File: src/rtl/uart_fifo_bridge.sv
// Memory-mapped front end for the duplex UART: TX/RX FIFOs, sticky overrun flags,
// flush controls and a registered level interrupt, replacing the raw send/flag handshake.
module uart_fifo_bridge #(
    parameter int DATA_WIDTH    = 8,
    parameter int TX_DEPTH      = 16,
    parameter int RX_DEPTH      = 16,
    parameter int START_TIMEOUT = 16
) (
    input  logic                  clk,
    input  logic                  rst,
    input  logic                  bus_sel,
    input  logic [1:0]            bus_addr,
    input  logic                  bus_wren,
    input  logic                  bus_rden,
    input  logic [31:0]           bus_wrdata,
    output logic [31:0]           bus_rddata,
    output logic                  irq,
    output logic [DATA_WIDTH-1:0] uart_tx_data,
    output logic                  uart_tx_send,
    input  logic                  uart_busy,
    input  logic [DATA_WIDTH-1:0] uart_rx_data,
    input  logic                  uart_rx_flag,
    output logic                  uart_rx_clear
);

    localparam int TX_AW = (TX_DEPTH > 1) ? $clog2(TX_DEPTH) : 1;
    localparam int RX_AW = (RX_DEPTH > 1) ? $clog2(RX_DEPTH) : 1;
    localparam int TO_W  = (START_TIMEOUT > 2) ? $clog2(START_TIMEOUT) : 1;

    localparam logic [TX_AW:0]   TX_LIMIT = TX_DEPTH[TX_AW:0];
    localparam logic [RX_AW:0]   RX_LIMIT = RX_DEPTH[RX_AW:0];
    localparam logic [TO_W-1:0]  TO_LIMIT = TO_W'(START_TIMEOUT - 1);
    localparam logic [TX_AW-1:0] TX_PTR_ONE = TX_AW'(1);
    localparam logic [RX_AW-1:0] RX_PTR_ONE = RX_AW'(1);
    localparam logic [TX_AW:0]   TX_CNT_ONE = (TX_AW + 1)'(1);
    localparam logic [RX_AW:0]   RX_CNT_ONE = (RX_AW + 1)'(1);
    localparam logic [TO_W-1:0]  TO_ONE     = TO_W'(1);

    localparam logic [1:0] ADDR_DATA   = 2'd0;
    localparam logic [1:0] ADDR_STATUS = 2'd1;
    localparam logic [1:0] ADDR_CTRL   = 2'd2;
    localparam logic [1:0] ADDR_LEVEL  = 2'd3;

    localparam logic [1:0] ST_IDLE       = 2'd0;
    localparam logic [1:0] ST_WAIT_START = 2'd1;
    localparam logic [1:0] ST_WAIT_END   = 2'd2;

    logic [DATA_WIDTH-1:0] tx_mem [TX_DEPTH];
    logic [DATA_WIDTH-1:0] rx_mem [RX_DEPTH];
    logic [TX_AW-1:0]      tx_wr_ptr, tx_rd_ptr;
    logic [RX_AW-1:0]      rx_wr_ptr, rx_rd_ptr;
    logic [TX_AW:0]        tx_count;
    logic [RX_AW:0]        rx_count;

    logic       rx_holdoff, rx_overrun, tx_overrun;
    logic       tx_enable, rx_ie, tx_ie;
    logic [1:0] tx_state;
    logic [TO_W-1:0] tx_timer;

    logic tx_empty, tx_full, rx_empty, rx_full, tx_active;
    logic wr_data, wr_status, wr_ctrl, rx_flush, tx_flush;
    logic rx_pop, rx_capture, rx_push, rx_drop;
    logic tx_launch, tx_push, tx_drop;
    logic unused_wrdata;

    assign tx_empty  = (tx_count == '0);
    assign tx_full   = (tx_count == TX_LIMIT);
    assign rx_empty  = (rx_count == '0);
    assign rx_full   = (rx_count == RX_LIMIT);
    assign tx_active = (tx_state != ST_IDLE);

    assign wr_data   = bus_sel & bus_wren & (bus_addr == ADDR_DATA);
    assign wr_status = bus_sel & bus_wren & (bus_addr == ADDR_STATUS);
    assign wr_ctrl   = bus_sel & bus_wren & (bus_addr == ADDR_CTRL);
    assign rx_flush  = wr_ctrl & bus_wrdata[0];
    assign tx_flush  = wr_ctrl & bus_wrdata[1];

    // The flag is a level held until our clear lands, so one sample per byte via holdoff.
    assign rx_pop     = bus_sel & bus_rden & (bus_addr == ADDR_DATA) & ~rx_empty;
    assign rx_capture = uart_rx_flag & ~rx_holdoff;
    assign rx_push    = rx_capture & (~rx_full | rx_pop);
    assign rx_drop    = rx_capture & rx_full & ~rx_pop;

    assign tx_launch = (tx_state == ST_IDLE) & ~tx_empty & tx_enable & ~uart_busy;
    assign tx_push   = wr_data & (~tx_full | tx_launch);
    assign tx_drop   = wr_data & tx_full & ~tx_launch;

    assign unused_wrdata = ^bus_wrdata[31:DATA_WIDTH];

    // NOTE: storage arrays carry no reset; pointers and counts define what is valid,
    // so clearing the data itself would only add reset fan-out.
    always_ff @(posedge clk) begin
        if (tx_push) tx_mem[tx_wr_ptr] <= bus_wrdata[DATA_WIDTH-1:0];
        if (rx_push) rx_mem[rx_wr_ptr] <= uart_rx_data;
    end

    // NOTE: sequential state uses non-blocking assignments so every register samples
    // pre-edge values regardless of statement order.
    always_ff @(posedge clk) begin
        if (rst || tx_flush) begin
            tx_wr_ptr <= '0;
            tx_rd_ptr <= '0;
            tx_count  <= '0;
        end else begin
            if (tx_push)   tx_wr_ptr <= tx_wr_ptr + TX_PTR_ONE;
            if (tx_launch) tx_rd_ptr <= tx_rd_ptr + TX_PTR_ONE;
            if (tx_push && !tx_launch)      tx_count <= tx_count + TX_CNT_ONE;
            else if (!tx_push && tx_launch) tx_count <= tx_count - TX_CNT_ONE;
        end
    end

    always_ff @(posedge clk) begin
        if (rst || rx_flush) begin
            rx_wr_ptr <= '0;
            rx_rd_ptr <= '0;
            rx_count  <= '0;
        end else begin
            if (rx_push) rx_wr_ptr <= rx_wr_ptr + RX_PTR_ONE;
            if (rx_pop)  rx_rd_ptr <= rx_rd_ptr + RX_PTR_ONE;
            if (rx_push && !rx_pop)      rx_count <= rx_count + RX_CNT_ONE;
            else if (!rx_push && rx_pop) rx_count <= rx_count - RX_CNT_ONE;
        end
    end

    // A flush never touches the FSM: a byte already loaded still goes out.
    always_ff @(posedge clk) begin
        if (rst) begin
            tx_state     <= ST_IDLE;
            tx_timer     <= '0;
            uart_tx_data <= '0;
            uart_tx_send <= 1'b0;
        end else begin
            uart_tx_send <= 1'b0;
            case (tx_state)
                ST_IDLE: begin
                    if (tx_launch) begin
                        uart_tx_data <= tx_mem[tx_rd_ptr];
                        uart_tx_send <= 1'b1;
                        tx_timer     <= '0;
                        tx_state     <= ST_WAIT_START;
                    end
                end
                ST_WAIT_START: begin
                    if (uart_busy)                tx_state <= ST_WAIT_END;
                    else if (tx_timer == TO_LIMIT) tx_state <= ST_IDLE;
                    else                          tx_timer <= tx_timer + TO_ONE;
                end
                ST_WAIT_END: begin
                    if (!uart_busy) tx_state <= ST_IDLE;
                end
                default: tx_state <= ST_IDLE;
            endcase
        end
    end

    always_ff @(posedge clk) begin
        if (rst) begin
            rx_holdoff    <= 1'b0;
            uart_rx_clear <= 1'b0;
            rx_overrun    <= 1'b0;
            tx_overrun    <= 1'b0;
            tx_enable     <= 1'b1;
            rx_ie         <= 1'b0;
            tx_ie         <= 1'b0;
            irq           <= 1'b0;
        end else begin
            rx_holdoff    <= rx_capture;
            uart_rx_clear <= rx_capture;
            if (rx_drop && !rx_flush)             rx_overrun <= 1'b1;
            else if (wr_status && bus_wrdata[4])  rx_overrun <= 1'b0;
            if (tx_drop)                          tx_overrun <= 1'b1;
            else if (wr_status && bus_wrdata[5])  tx_overrun <= 1'b0;
            if (wr_ctrl) begin
                tx_enable <= bus_wrdata[2];
                rx_ie     <= bus_wrdata[3];
                tx_ie     <= bus_wrdata[4];
            end
            irq <= (rx_ie & ~rx_empty) | (tx_ie & tx_empty);
        end
    end

    // NOTE: combinational outputs take a default first so no path can infer a latch.
    always_comb begin
        bus_rddata = '0;
        if (bus_sel) begin
            case (bus_addr)
                ADDR_DATA:   bus_rddata = rx_empty ? '0 : 32'(rx_mem[rx_rd_ptr]);
                ADDR_STATUS: bus_rddata = 32'({tx_active, tx_overrun, rx_overrun,
                                               tx_full, tx_empty, rx_full, rx_empty});
                ADDR_CTRL:   bus_rddata = 32'({tx_ie, rx_ie, tx_enable, 2'b00});
                default:     bus_rddata = {16'(tx_count), 16'(rx_count)};
            endcase
        end
    end

endmodule

File: config.mk
export PLATFORM = asap7
export DESIGN_NAME = uart_fifo_bridge
export DESIGN_NICKNAME = d
export VERILOG_FILES = /design/src/rtl/uart_fifo_bridge.sv
export SDC_FILE = /design/constraint.sdc
export NUM_CORES = 1
export LEC_CHECK = 0
export ABC_AREA = 0
export BUFFER_PORTS_ARGS = -buffer_cell BUFx3_ASAP7_75t_R
export CORE_UTILIZATION = 51
export CORNER = BC
export CTS_BUF_LIST = BUFx4_ASAP7_75t_R BUFx8_ASAP7_75t_R BUFx16f_ASAP7_75t_R
export DETAILED_ROUTE_END_ITERATION = 7
export PLACE_DENSITY_LB_ADDON = 0.08
export REMOVE_ABC_BUFFERS = 1
export SLEW_MARGIN = 20
export SYNTH_ARGS = -nofsm -noshare
export SYNTH_HDL_FRONTEND = slang
export SYNTH_SLANG_ARGS = --single-unit
File: constraint.sdc
# times in ps, capacitances in fF
create_clock -name clk -period 580 [get_ports clk]
set_clock_uncertainty 15 [all_clocks]
set_input_delay 58 -clock clk [delete_from_list [all_inputs] [get_ports clk]]
set_output_delay 58 -clock clk [all_outputs]
set_load 10 [all_outputs]
; Word-level counts from Yosys, hierarchy flattened
; Memory sizes are Yosys's and may differ from the RTL's. A register that Yosys moved wholly into a read port is not among the register bits.
; Index checks and enable logic that the tools add are counted.
[totals]
memories = 2
register_bits = 40
mem_bits_rw = 256
wordCells = 127
input_bits = 49
[memory_table]
columns = name, depth, width, read_ports, rd_ports_with_merged_regs, wr, line
row1 = rx_mem, 16, 8, 1, 1, 1, 49  ; logic [DATA_WIDTH-1:0] rx_mem [RX_DEPTH];
row2 = tx_mem, 16, 8, 1, 1, 1, 48  ; logic [DATA_WIDTH-1:0] tx_mem [TX_DEPTH];
[classes]
add_sub_neg = 9
reduce_logical = 28
n_bitwise = 33
mux = 27
n_eq_ne = 12
[ops]
columns = op, count
row1 = case mux 21 bit (3 select lines), 1
row2 = AND 1 bit, 21
row3 = two-way mux 21 bit, 1
row4 = "adder 4 x 1 -> 4 bit, second input constant", 5
row5 = two-way mux 4 bit, 5
row6 = two-way mux 5 bit, 4
row7 = nonzero test 2 bit, 6
row8 = "adder 5 x 1 -> 5 bit, second input constant", 2
row9 = "equality test 5 bit, second input constant", 2
row10 = logical NOT 5 bit, 2
row11 = "subtractor 5 x 1 -> 5 bit, second input constant", 2
row12 = two-way mux 1 bit, 9
row13 = NOT 1 bit, 9
row14 = two-way mux 2 bit, 4
row15 = two-way mux 8 bit, 1
row16 = "!= test 2 bit, second input constant", 4
row17 = case mux 4 bit (2 select lines), 1
row18 = logical AND 1 bit, 7
row19 = case mux 2 bit (3 select lines), 1
row20 = logical NOT 1 bit, 5
row21 = "equality test 2 x 1 -> 1 bit, second input constant", 2
row22 = "equality test 2 bit, second input constant", 2
row23 = "equality test 4 bit, second input constant", 1
row24 = logical NOT 2 bit, 2
row25 = other kinds (7), 10

; Logic depth before layout (Yosys ltp)
; Gate-level depths: netlist of the first run.
[depth]
ltp_word = 11
mapped_depth = 13
depth_no_buf = 11

; Least setup slack after synthesis of the first run
; Ideal clock, no wire load.
[synth_path]
path_type = reg2reg
from = register rx_count[1]
to = register rx_count[3]
path_buffers = 0
path_stages_with_launch = 12
setup_slack_ps = 253.9
t_arrival_ps = 296.0
synth_period_minus_slack_ps = 326.1
setup_ps = 15.0
path_cell_list = DFFHQNx1 -> AND5x1 -> NOR3x1 -> OR2x2 -> INVx1 -> FAx1 -> FAx1 -> INVx1 -> OR5x1 -> OA31x2 -> XNOR2x2 -> AND2x2
[synth_between]
elab_chain_len = 8
elab_cells_between_ends = 16
[synth_lines]
columns = item, line
row1 = "start, declared", 53  ; logic [RX_AW:0] rx_count;
row2 = "start signal, assigned", 120  ; if (rx_push && !rx_pop) rx_count <= rx_count + RX_CNT_ONE;
row3 = "start signal, assigned", 121  ; else if (!rx_push && rx_pop) rx_count <= rx_count - RX_CNT_ONE;
row4 = logical NOT 5 bit, 68  ; assign rx_empty = (rx_count == '0);
row5 = NOT 1 bit, 79  ; assign rx_pop = bus_sel & bus_rden & (bus_addr == ADDR_DATA) & ~rx_empty;
row6 = AND 1 bit, 79
row7 = bitwise OR 1 bit, 81  ; assign rx_push = rx_capture & (~rx_full | rx_pop);
row8 = AND 1 bit, 81
row9 = logical NOT 1 bit, 121
row10 = logical AND 1 bit, 121
row11 = nonzero test 2 bit (no source line), --
; Parallel ways exist; a longest one is shown, timed or not. The select of a mux whose other input is x is not followed.
; A chain may end at the register's enable or synchronous reset.

==> flow_summary.json, run 1 <==
{
  "finalSetupTns_ps": 0,
  "grt_max_degree": 81,
  "max-vdd-ir-drop_v": 0.00340,
  "syn_area_um2": 224,
  "final_cells": 1896,
  "synthCells": 1752,
  "yosys_most_used_dff": "DFFHQNx1",
  "ctsHoldBuffers": 22,
  "clock-root-buffer": "BUFx4",
  "setup_viol": 0,
  "worst_slew_pin_slew_ps": 176,
  "slew_headroom": 0.449,
  "slowest_delay_ps": 77,
  "clk_latency_ps": 73,
  "antenna_cells": 0,
  "powerDensity_nw_per_um2": 9790,
  "start_util": 0.515,
  "async_reset_ff_frac": 0,
  "die_y_um": 23.0,
  "min_from": "uart_busy",
  "vias_per_cell": 7.70,
  "hold_path_depth": 4,
  "yosys.area.top_type": "DFFHQNx1",
  "rsz0062_at_grt": "no",
  "cts_sinks": 308,
  "reg2reg_depth": 11,
  "ys.warnings.count": 1,
  "grt_pass1_wl_mm": 6.74,
  "hp-class": "primary input to register",
  "drt-pass1-iter-count": 4,
  "p_leak_uw": 0.158,
  "drcViolationCount": 0,
  "cts_tree": "built",
  "clkTransAtPathRegs_ps": 11,
  "cts.htree.levels": 2,
  "critPathKind": "register to output port",
  "p_sw_frac": 0.281,
  "run_status": "finished clean",
  "synth.avg_cell_area_um2": 0.128,
  "crit_path_top_delay_cell": "INVx1",
  "synth_area_leaders": "DFFHQNx1 (40%), NAND2x1 (16%), OA21x2 (12%), OA211x2 (7.3%), INVx1 (3.5%)",
  "grt_overflow": 0,
  "ios": 92,
  "pwr-share-comb": 0.242,
  "place_congestion": 0.543,
  "rows": 77,
  "layout-drive-gt1-share": 0.366,
  "netlist-cell-type-count": 37,
  "maxCapViolations": 0,
  "port_buffers": 48,
  "pwr-share-seq": 0.442,
  "hold_end": "tx_state[1]",
  "ff2ff_setup_slack_ps": 233,
  "dp_cells": 1806,
  "cts_setup_buffers": 0,
  "finalWirelength_mm": 4.44,
  "p_int_uw": 1610,
  "max_clock_freq_mhz": 2100,
  "cp_common_cell": "BUFx3",
  "start_kind": "register",
  "period_minus_slack_ps": 477,
  "critPathArrivalTime_ps": 404,
  "syn_to_final_growth_pct": 2.01,
  "nets": 1768,
  "period_share": 0.822,
  "ys_seq_elements": 308,
  "power_frac_clock": 0.316,
  "vias": 14600,
  "drtIter0Drc": 269,
  "core_area_um2": 434,
  "yosys.area.top_type_share": 0.401,
  "crit_path_max_fanout": 45,
  "crit_required_ps": 507,
  "p_sw_uw": 627,
  "r2r-start": "rx_count[1]",
  "cts_buffers": 38,
  "finalHoldViolations": 0,
  "ctsResizeCount": 0,
  "r2r-end": "rx_count[3]",
  "end_kind": "output port",
  "fp.dieArea_um2": 527,
  "fillers": 2268,
  "track_usage": 0.0991,
  "slew_violations": 0,
  "die_w_um": 23.0,
  "grt_pass1_vias": 12400,
  "crit_chain": "BUFx3, INVx1, OA211x2, OA33x2, AND2x2, AO32x1, BUFx3",
  "detail-route-antenna-nets": 0,
  "seq_area_frac_synth": 0.401,
  "cts_buffer_depth": 3,
  "dp_hpwl_mm": 2.79,
  "wire_per_inst_um": 2.34
}
registers in the layout, summed over array words and instances (netlist names), 2 cells and up, named ones only:
register / flops
tx_rd_ptr: 4
tx_state: 2
tx_wr_ptr: 4
rx_wr_ptr: 4
rx_count: 5
rx_rd_ptr: 4
tx_count: 5
tx_mem: 128
tx_timer: 4
rx_mem: 128
uart_tx_data: 8
placed cells by master, fill, tap and decap left out, drive strengths merged, types with 8 or more instances in the layout:
cell / netlist / layout
OR3: 24 / 24
AND2: 33 / 33
OR4: 27 / 27
OR5: 20 / 20
NAND2: 421 / 421
AO21: 43 / 43
OA21: 262 / 262
AND4: 8 / 8
OR2: 12 / 12
OA211: 141 / 141
OA33: 28 / 28
TIELO: 1 / 19
NOR2: 13 / 13
XNOR2: 8 / 8
BUF: 171 / 140
AND3: 19 / 19
INV: 181 / 184
DFFHQN: 308 / 308
worst max-delay path by stage:
stage                               end  cells past startpoint      from
after floorplan           bus_rddata[6]                      4  register
after global placement    bus_rddata[5]                      7  register
after detailed placement  bus_rddata[5]                      7  register
after CTS                 bus_rddata[5]                      7  register
after global routing      bus_rddata[5]                      7  register
final                     bus_rddata[6]                      7  register
kinds of logic (layout without fill, tap and decap cells):
logic type	count (synthesis)	after routing	synth area share
adders and majority gates	4	4	0.00332
AOI/OAI and AO/OA	494	494	0.239
and+or+nand+nor	583	583	0.235
other	1	19	0.000195
xor gates and xnor gates	10	10	0.00716
buffers and inverters	352	324	0.114
DFF	308	308	0.401
stage by stage:
stage                     instance area [um^2]  total power [uW]  setup slack, ps   util  hold WS (ps)
after floorplan                            207              1460             74.5      -          23.0
after global placement                     216              1550              190  0.498          24.8
after detailed placement                   216              1550              188  0.498          24.8
after CTS                                  228              2240              107  0.524          2.48
after global routing                       228              2300             87.6  0.526         0.998
final                                      228              2240              103  0.526          6.84
synthesized netlist by cell type, types with 8 or more instances:
master / number
NAND2x1: 421
DFFHQNx1: 308
OA21x2: 262
INVx1: 181
OA211x2: 141
BUFx2: 100
AO21x1: 43
BUFx6f: 35
AND2x2: 33
OA33x2: 28
OR4x1: 27
OR3x1: 23
BUFx3: 21
OR5x1: 20
AND3x1: 19
NOR2x1: 13
OR2x2: 12
BUFx12f: 11
XNOR2x2: 8
per-layer routing:
metal  wire (um)  global-route usage  up-vias
M7             0                   0        -
M6             0                   0        0
M5            89              0.0175        0
M4           374              0.0264       87
M3          1920               0.176      671
M2          2050               0.267     8088
M1             -                   -     5749
power by group through the flow:
| stage | combinational [uW] | sequential, uW | clock, uW |
|---|---|---|---|
| floorplan | 433 | 1030 | 0 |
| global placement | 524 | 1020 | 0 |
| detailed placement | 525 | 1020 | 0 |
| CTS | 530 | 996 | 716 |
| global route | 564 | 992 | 743 |
| finish | 541 | 987 | 708 |
worst max-delay path, delay by kind of cell (launching register included):
family                 cells  cell delay (ps)
and+or+nand+nor            1               17
DFF                        1               36
buffers and inverters      3              135
AOI/OAI and AO/OA          3              117
area by class of cell:
| type | count | area (um^2) | share of cell area |
|---|---|---|---|
| Clock buffer | 63 | 9.64 | 0.0422 |
| Inverter | 181 | 7.92 | 0.0347 |
| Clock inverter | 3 | 0.175 | 0.000766 |
| Tie cell | 19 | 0.831 | 0.00364 |
| Timing Repair Buffer | 77 | 6.94 | 0.0304 |
| Tap cell | 154 | 4.49 | 0.0197 |
| Sequential cell | 308 | 89.9 | 0.393 |
| Multi-Input combinational cell | 1091 | 109 | 0.475 |
No activity file was read; power rests on OpenSTA's default activity.
==> run 2, diff against run 1 <==
==> constraint.sdc (replaced) <==
# times in ps, capacitances in fF
create_clock -name clk -period 425 [get_ports clk]
set_clock_uncertainty 15 [all_clocks]
set_input_delay 42.5 -clock clk [delete_from_list [all_inputs] [get_ports clk]]
set_output_delay 42.5 -clock clk [all_outputs]
set_load 10 [all_outputs]
==> flow_summary.json, run 2 (same netlist as run 1, synthesis figures left out) <==
{
  "crit_required_ps": 368,
  "final_cell_mix": "NAND2x1 (421), DFFHQNx1 (305), OA21x2 (262)",
  "final_cells": 1928,
  "p_sw_uw": 864,
  "hp-class": "primary input to register",
  "crit_path_max_fanout": 30,
  "place_area_um2": 217,
  "p_leak_uw": 0.159,
  "ios": 92,
  "pre_cts_ws_ps": 84.3,
  "pwr-share-comb": 0.245,
  "largestRegisters": "rx_mem: 128 flops, tx_mem: 128 flops, uart_tx_data: 8 flops",
  "die_y_um": 23.0,
  "cts_sinks": 308,
  "rows": 77,
  "setup_viol": 0,
  "critPathArrivalTime_ps": 343,
  "rsz0062_at_grt": "no",
  "port_buffers": 48,
  "finalHoldViolations": 0,
  "r2r-end": "rx_count[3]",
  "grt_max_degree": 59,
  "cts.htree.levels": 2,
  "powerDensity_nw_per_um2": 13300,
  "hold_end": "tx_overrun",
  "core_area_um2": 434,
  "dp_cells": 1813,
  "setup_ws_ps": 24.7,
  "cts_buffer_depth": 3,
  "start_kind": "register",
  "p_sw_frac": 0.283,
  "critPathKind": "register to output port",
  "layout-drive-gt1-share": 0.377,
  "slew_violations": 0,
  "end_kind": "output port",
  "min_from": "bus_wren",
  "final_common_cell": "NAND2x1",
  "clk_latency_ps": 75,
  "max-vdd-ir-drop_v": 0.00569,
  "drtIter0Drc": 365,
  "grt_overflow": 0,
  "start_util": 0.515,
  "clock-root-buffer": "BUFx4",
  "syn_to_final_growth_pct": 2.90,
  "vias_per_cell": 7.73,
  "pwr-share-seq": 0.439,
  "period_share": 0.942,
  "die_w_um": 23.0,
  "finalSetupTns_ps": 0,
  "drt-pass1-iter-count": 4,
  "r2r-start": "rx_count[1]",
  "worst_slew_pin_slew_ps": 144,
  "wire_per_inst_um": 2.34,
  "place_congestion": 0.548,
  "final_area_um2": 230,
  "cts_tree": "built",
  "p_int_uw": 2190,
  "dp_hpwl_mm": 2.80,
  "ff2ff_setup_slack_ps": 83,
  "run_status": "finished clean",
  "grt_pass1_wl_mm": 6.85,
  "slew_headroom": 0.551,
  "cts_buffers": 38,
  "fp.dieArea_um2": 527,
  "antenna_cells": 0,
  "whs_ps": 6.42,
  "detail-route-antenna-nets": 0,
  "cts_setup_buffers": 0,
  "period_minus_slack_ps": 400,
  "hold_path_depth": 6,
  "track_usage": 0.101,
  "max_clock_freq_mhz": 2500,
  "power_frac_clock": 0.316,
  "ctsResizeCount": 0,
  "grt_pass1_vias": 12900,
  "vias": 14900,
  "finalWirelength_mm": 4.52,
  "clkTransAtPathRegs_ps": 13,
  "reg2reg_depth": 11,
  "nets": 1798,
  "maxCapViolations": 0,
  "drcViolationCount": 0
}
==> run 2: cell count changes in the layout (fill, tap and decap cells not counted) <==
cell     change
BUFx2       +25
BUFx16f      -2
BUFx6f       +4
BUFx4        +5
BUFx8        -3
BUFx3        +3
==> run 2: metrics by stage <==
stage                     utilization  total power (uW)
after floorplan                     -              1990
after global placement          0.500              2110
after detailed placement        0.500              2110
after CTS                       0.530              3070
after global routing            0.530              3140
final                           0.530              3060
==> run 2: final cells by class <==
class	instances	area (um^2)
tie	19	0.831
tap	154	4.49
sequential	308	89.9
inverter	181	7.92
fill	2300	204
clock inverter	3	0.175
multi-input combinational	1091	109
clock buffer	65	9.62
timing repair buffer	107	8.97
==> run 2: repair_timing <==
action,CTS,global route
setup endpoints to repair,0,0
hold buffers,47,0
endpoints found under the hold margin,268,0
==> run 2: worst max-delay path by stage <==
stage | to | slack, ps | cells after the start
detailed placement | rx_count[3] | 84 | 11
global route | bus_rddata[5] | 12 | 7
finish | bus_rddata[5] | 25 | 7
floorplan | bus_rddata[6] | -65 | 4
CTS | bus_rddata[5] | 23 | 7
global placement | rx_count[3] | 86 | 11
==> run 2: power groups by stage <==
stage                     registers (uW)  logic, uW  clock network, uW
after CTS                           1340        749                975
after floorplan                     1400        591                  0
after global routing                1350        779               1010
after detailed placement            1380        736                  0
after global placement              1380        735                  0
final                               1340        747                966
==> run 2: critical path: stages (launching register included) <==
cell and delay (ps):
DFFHQNx2 82, BUFx3 40, NAND2x1 8, OA211x2 25, OA33x2 33, AND2x2 17
AO32x1 24, BUFx3 22
==> run 2: per-layer routing <==
metal / up-vias / global-route usage / wire, um
M1: 5811 / - / -
M3: 704 / 0.179 / 1960
M7: - / 0 / 0
M6: 0 / 0 / 0
M5: 0 / 0.0182 / 92
M4: 85 / 0.0253 / 387
M2: 8297 / 0.272 / 2070
==> run 3, diff against run 2 <==
--- a/config.mk
+++ b/config.mk
@@ -6,12 +6,13 @@
 export NUM_CORES = 1
 export LEC_CHECK = 0
 export ABC_AREA = 0
-export BUFFER_PORTS_ARGS = -buffer_cell BUFx3_ASAP7_75t_R
 export CORE_UTILIZATION = 51
 export CORNER = BC
 export CTS_BUF_LIST = BUFx4_ASAP7_75t_R BUFx8_ASAP7_75t_R BUFx16f_ASAP7_75t_R
 export DETAILED_ROUTE_END_ITERATION = 7
+export DONT_BUFFER_PORTS = 1
 export PLACE_DENSITY_LB_ADDON = 0.08
+export RECOVER_POWER = 50
 export REMOVE_ABC_BUFFERS = 1
 export SLEW_MARGIN = 20
 export SYNTH_ARGS = -nofsm -noshare
==> flow_summary.json, run 3 (same netlist as run 1, synthesis figures left out) <==
{
  "setup_viol": 0,
  "final_cell_mix": "NAND2x1 (421), DFFHQNx1 (305), OA21x2 (262)",
  "r2r-end": "rx_count[3]",
  "critPathKind": "register to output port",
  "critPathArrivalTime_ps": 336,
  "final_common_cell": "NAND2x1",
  "place_area_um2": 214,
  "ff2ff_setup_slack_ps": 89,
  "ios": 92,
  "dp_hpwl_mm": 2.80,
  "whs_ps": 2.31,
  "setup_ws_ps": 31.4,
  "die_y_um": 23.0,
  "grt_pass1_vias": 12900,
  "crit_path_top_delay_cell": "DFFHQNx2",
  "power_uw": 3010,
  "syn_to_final_growth_pct": 2.89,
  "path_buf_inv": 2,
  "reg2reg_depth": 11,
  "period_share": 0.926,
  "path_delay_family": "compound AO/OA/AOI/OAI gates",
  "layout-drive-gt1-share": 0.379,
  "cts.htree.levels": 2,
  "max_clock_freq_mhz": 2540,
  "core_area_um2": 434,
  "worst_slew_pin_slew_ps": 136,
  "detail-route-antenna-nets": 0,
  "die_w_um": 23.0,
  "drcViolationCount": 0,
  "cts_buffer_depth": 3,
  "fp.dieArea_um2": 527,
  "grt_overflow": 0,
  "crit_path_max_fanout": 29,
  "p_leak_uw": 0.159,
  "post-route-util": 0.530,
  "r2r-start": "rx_count[1]",
  "endpoint": "bus_rddata[5]",
  "cts_sinks": 308,
  "max-vdd-ir-drop_v": 0.00516,
  "antenna_cells": 0,
  "hp-class": "primary input to register",
  "start_kind": "register",
  "slowest_delay_ps": 78,
  "cts_buffers": 38,
  "pre_cts_ws_ps": 84.0,
  "vias": 15000,
  "cts_tree": "built",
  "place_congestion": 0.552,
  "clkTransAtPathRegs_ps": 13,
  "cp_common_cell": "BUFx6f",
  "slew_headroom": 0.575,
  "rows": 77,
  "start_util": 0.515,
  "final_area_um2": 230,
  "maxCapViolations": 0,
  "largestRegisters": "rx_mem: 128 flops, tx_mem: 128 flops, uart_tx_data: 8 flops",
  "cp_num_cells": 7,
  "grt_max_degree": 61,
  "slew_violations": 0,
  "run_status": "finished clean",
  "end_kind": "output port",
  "crit_required_ps": 368,
  "clk_latency_ps": 75,
  "clock-root-buffer": "BUFx4",
  "vias_per_cell": 7.74,
  "drt-pass1-iter-count": 5,
  "period_minus_slack_ps": 394,
  "nets": 1810,
  "wire_per_inst_um": 2.37,
  "finalHoldViolations": 0,
  "crit_chain": "BUFx6f, NAND2x1, OA211x2, OA33x2, AND2x2, AO32x1, BUFx6f",
  "grt_pass1_wl_mm": 6.95,
  "drtIter0Drc": 345,
  "rsz0062_at_grt": "no",
  "powerDensity_nw_per_um2": 13100,
  "finalWirelength_mm": 4.59,
  "ctsResizeCount": 0,
  "track_usage": 0.103,
  "port_buffers": 0
}
==> run 3: changes by cell type in the layout (fill, tap and decap cells not counted), sizes merged <==
cell / before / now
BUF: 172 / 179
INV: 184 / 187
==> run 3: worst register-to-register path, stage delays in order, from the launching register on <==
cell	delay [ps]
DFFHQNx1	54
AND5x1	51
NOR3x1	30
OR2x2	27
INVx1	11
FAx1	24
FAx1	30
INVx1	9
OR5x1	26
OA31x2	20
XNOR2x2	20
AND2x2	14
==> run 3: layout make-up <==
| cell class | count | area [um^2] |
|---|---|---|
| multi-input cells | 1091 | 108 |
| clock inverters | 6 | 0.379 |
| flip-flops and latches | 308 | 89.9 |
| inverters | 181 | 7.92 |
| repair buffers | 119 | 9.54 |
| well taps | 154 | 4.49 |
| fillers | 2311 | 204 |
| tie cells | 19 | 0.831 |
| clock buffers | 60 | 8.97 |
==> run 3: what timing repair did <==
action,4_1_cts,5_1_grt
endpoints found under the hold margin,293,3
hold buffers,100,3
setup buffers,0,0
==> run 3: worst min-delay path by stage <==
stage / from / end / slack [ps] / cells past startpoint
after global placement: rst / tx_timer[3] / 24 / 1
after global routing: bus_wrdata[5] / tx_mem[12][5] / 0.09 / 3
after detailed placement: rst / tx_timer[3] / 24 / 1
after CTS: uart_rx_data[5] / rx_mem[10][5] / 0.1 / 3
final: uart_rx_data[5] / rx_mem[10][5] / 2 / 3
after floorplan: rst / rx_overrun / 22 / 1
==> run 3: power breakdown <==
group | switching, uW | leakage (uW) | internal, uW | total, uW
Clock | 398 | 0.00776 | 533 | 930
Combinational | 370 | 0.110 | 366 | 737
Sequential | 94.4 | 0.0414 | 1250 | 1340
Total | 862 | 0.159 | 2150 | 3010
==> run 3: layer usage <==
layer	wire length, um	up-vias	GRT usage	part of all wire
M1	-	5834	-	-
M2	2100	8388	0.280	0.46
M3	2000	690	0.183	0.44
M4	389	81	0.0205	0.085
M5	97	0	0.0207	0.021
M6	0	0	0	0
M7	0	-	0	0
==> run 3: per-stage QoR <==
stage	setup TNS, ps	instances
4_1_cts	0	1935
3_5_place_dp	0	1769
3_3_place_gp	0	1769
2_1_floorplan	-501	1599
6_report	0	1938
5_1_grt	0	1938
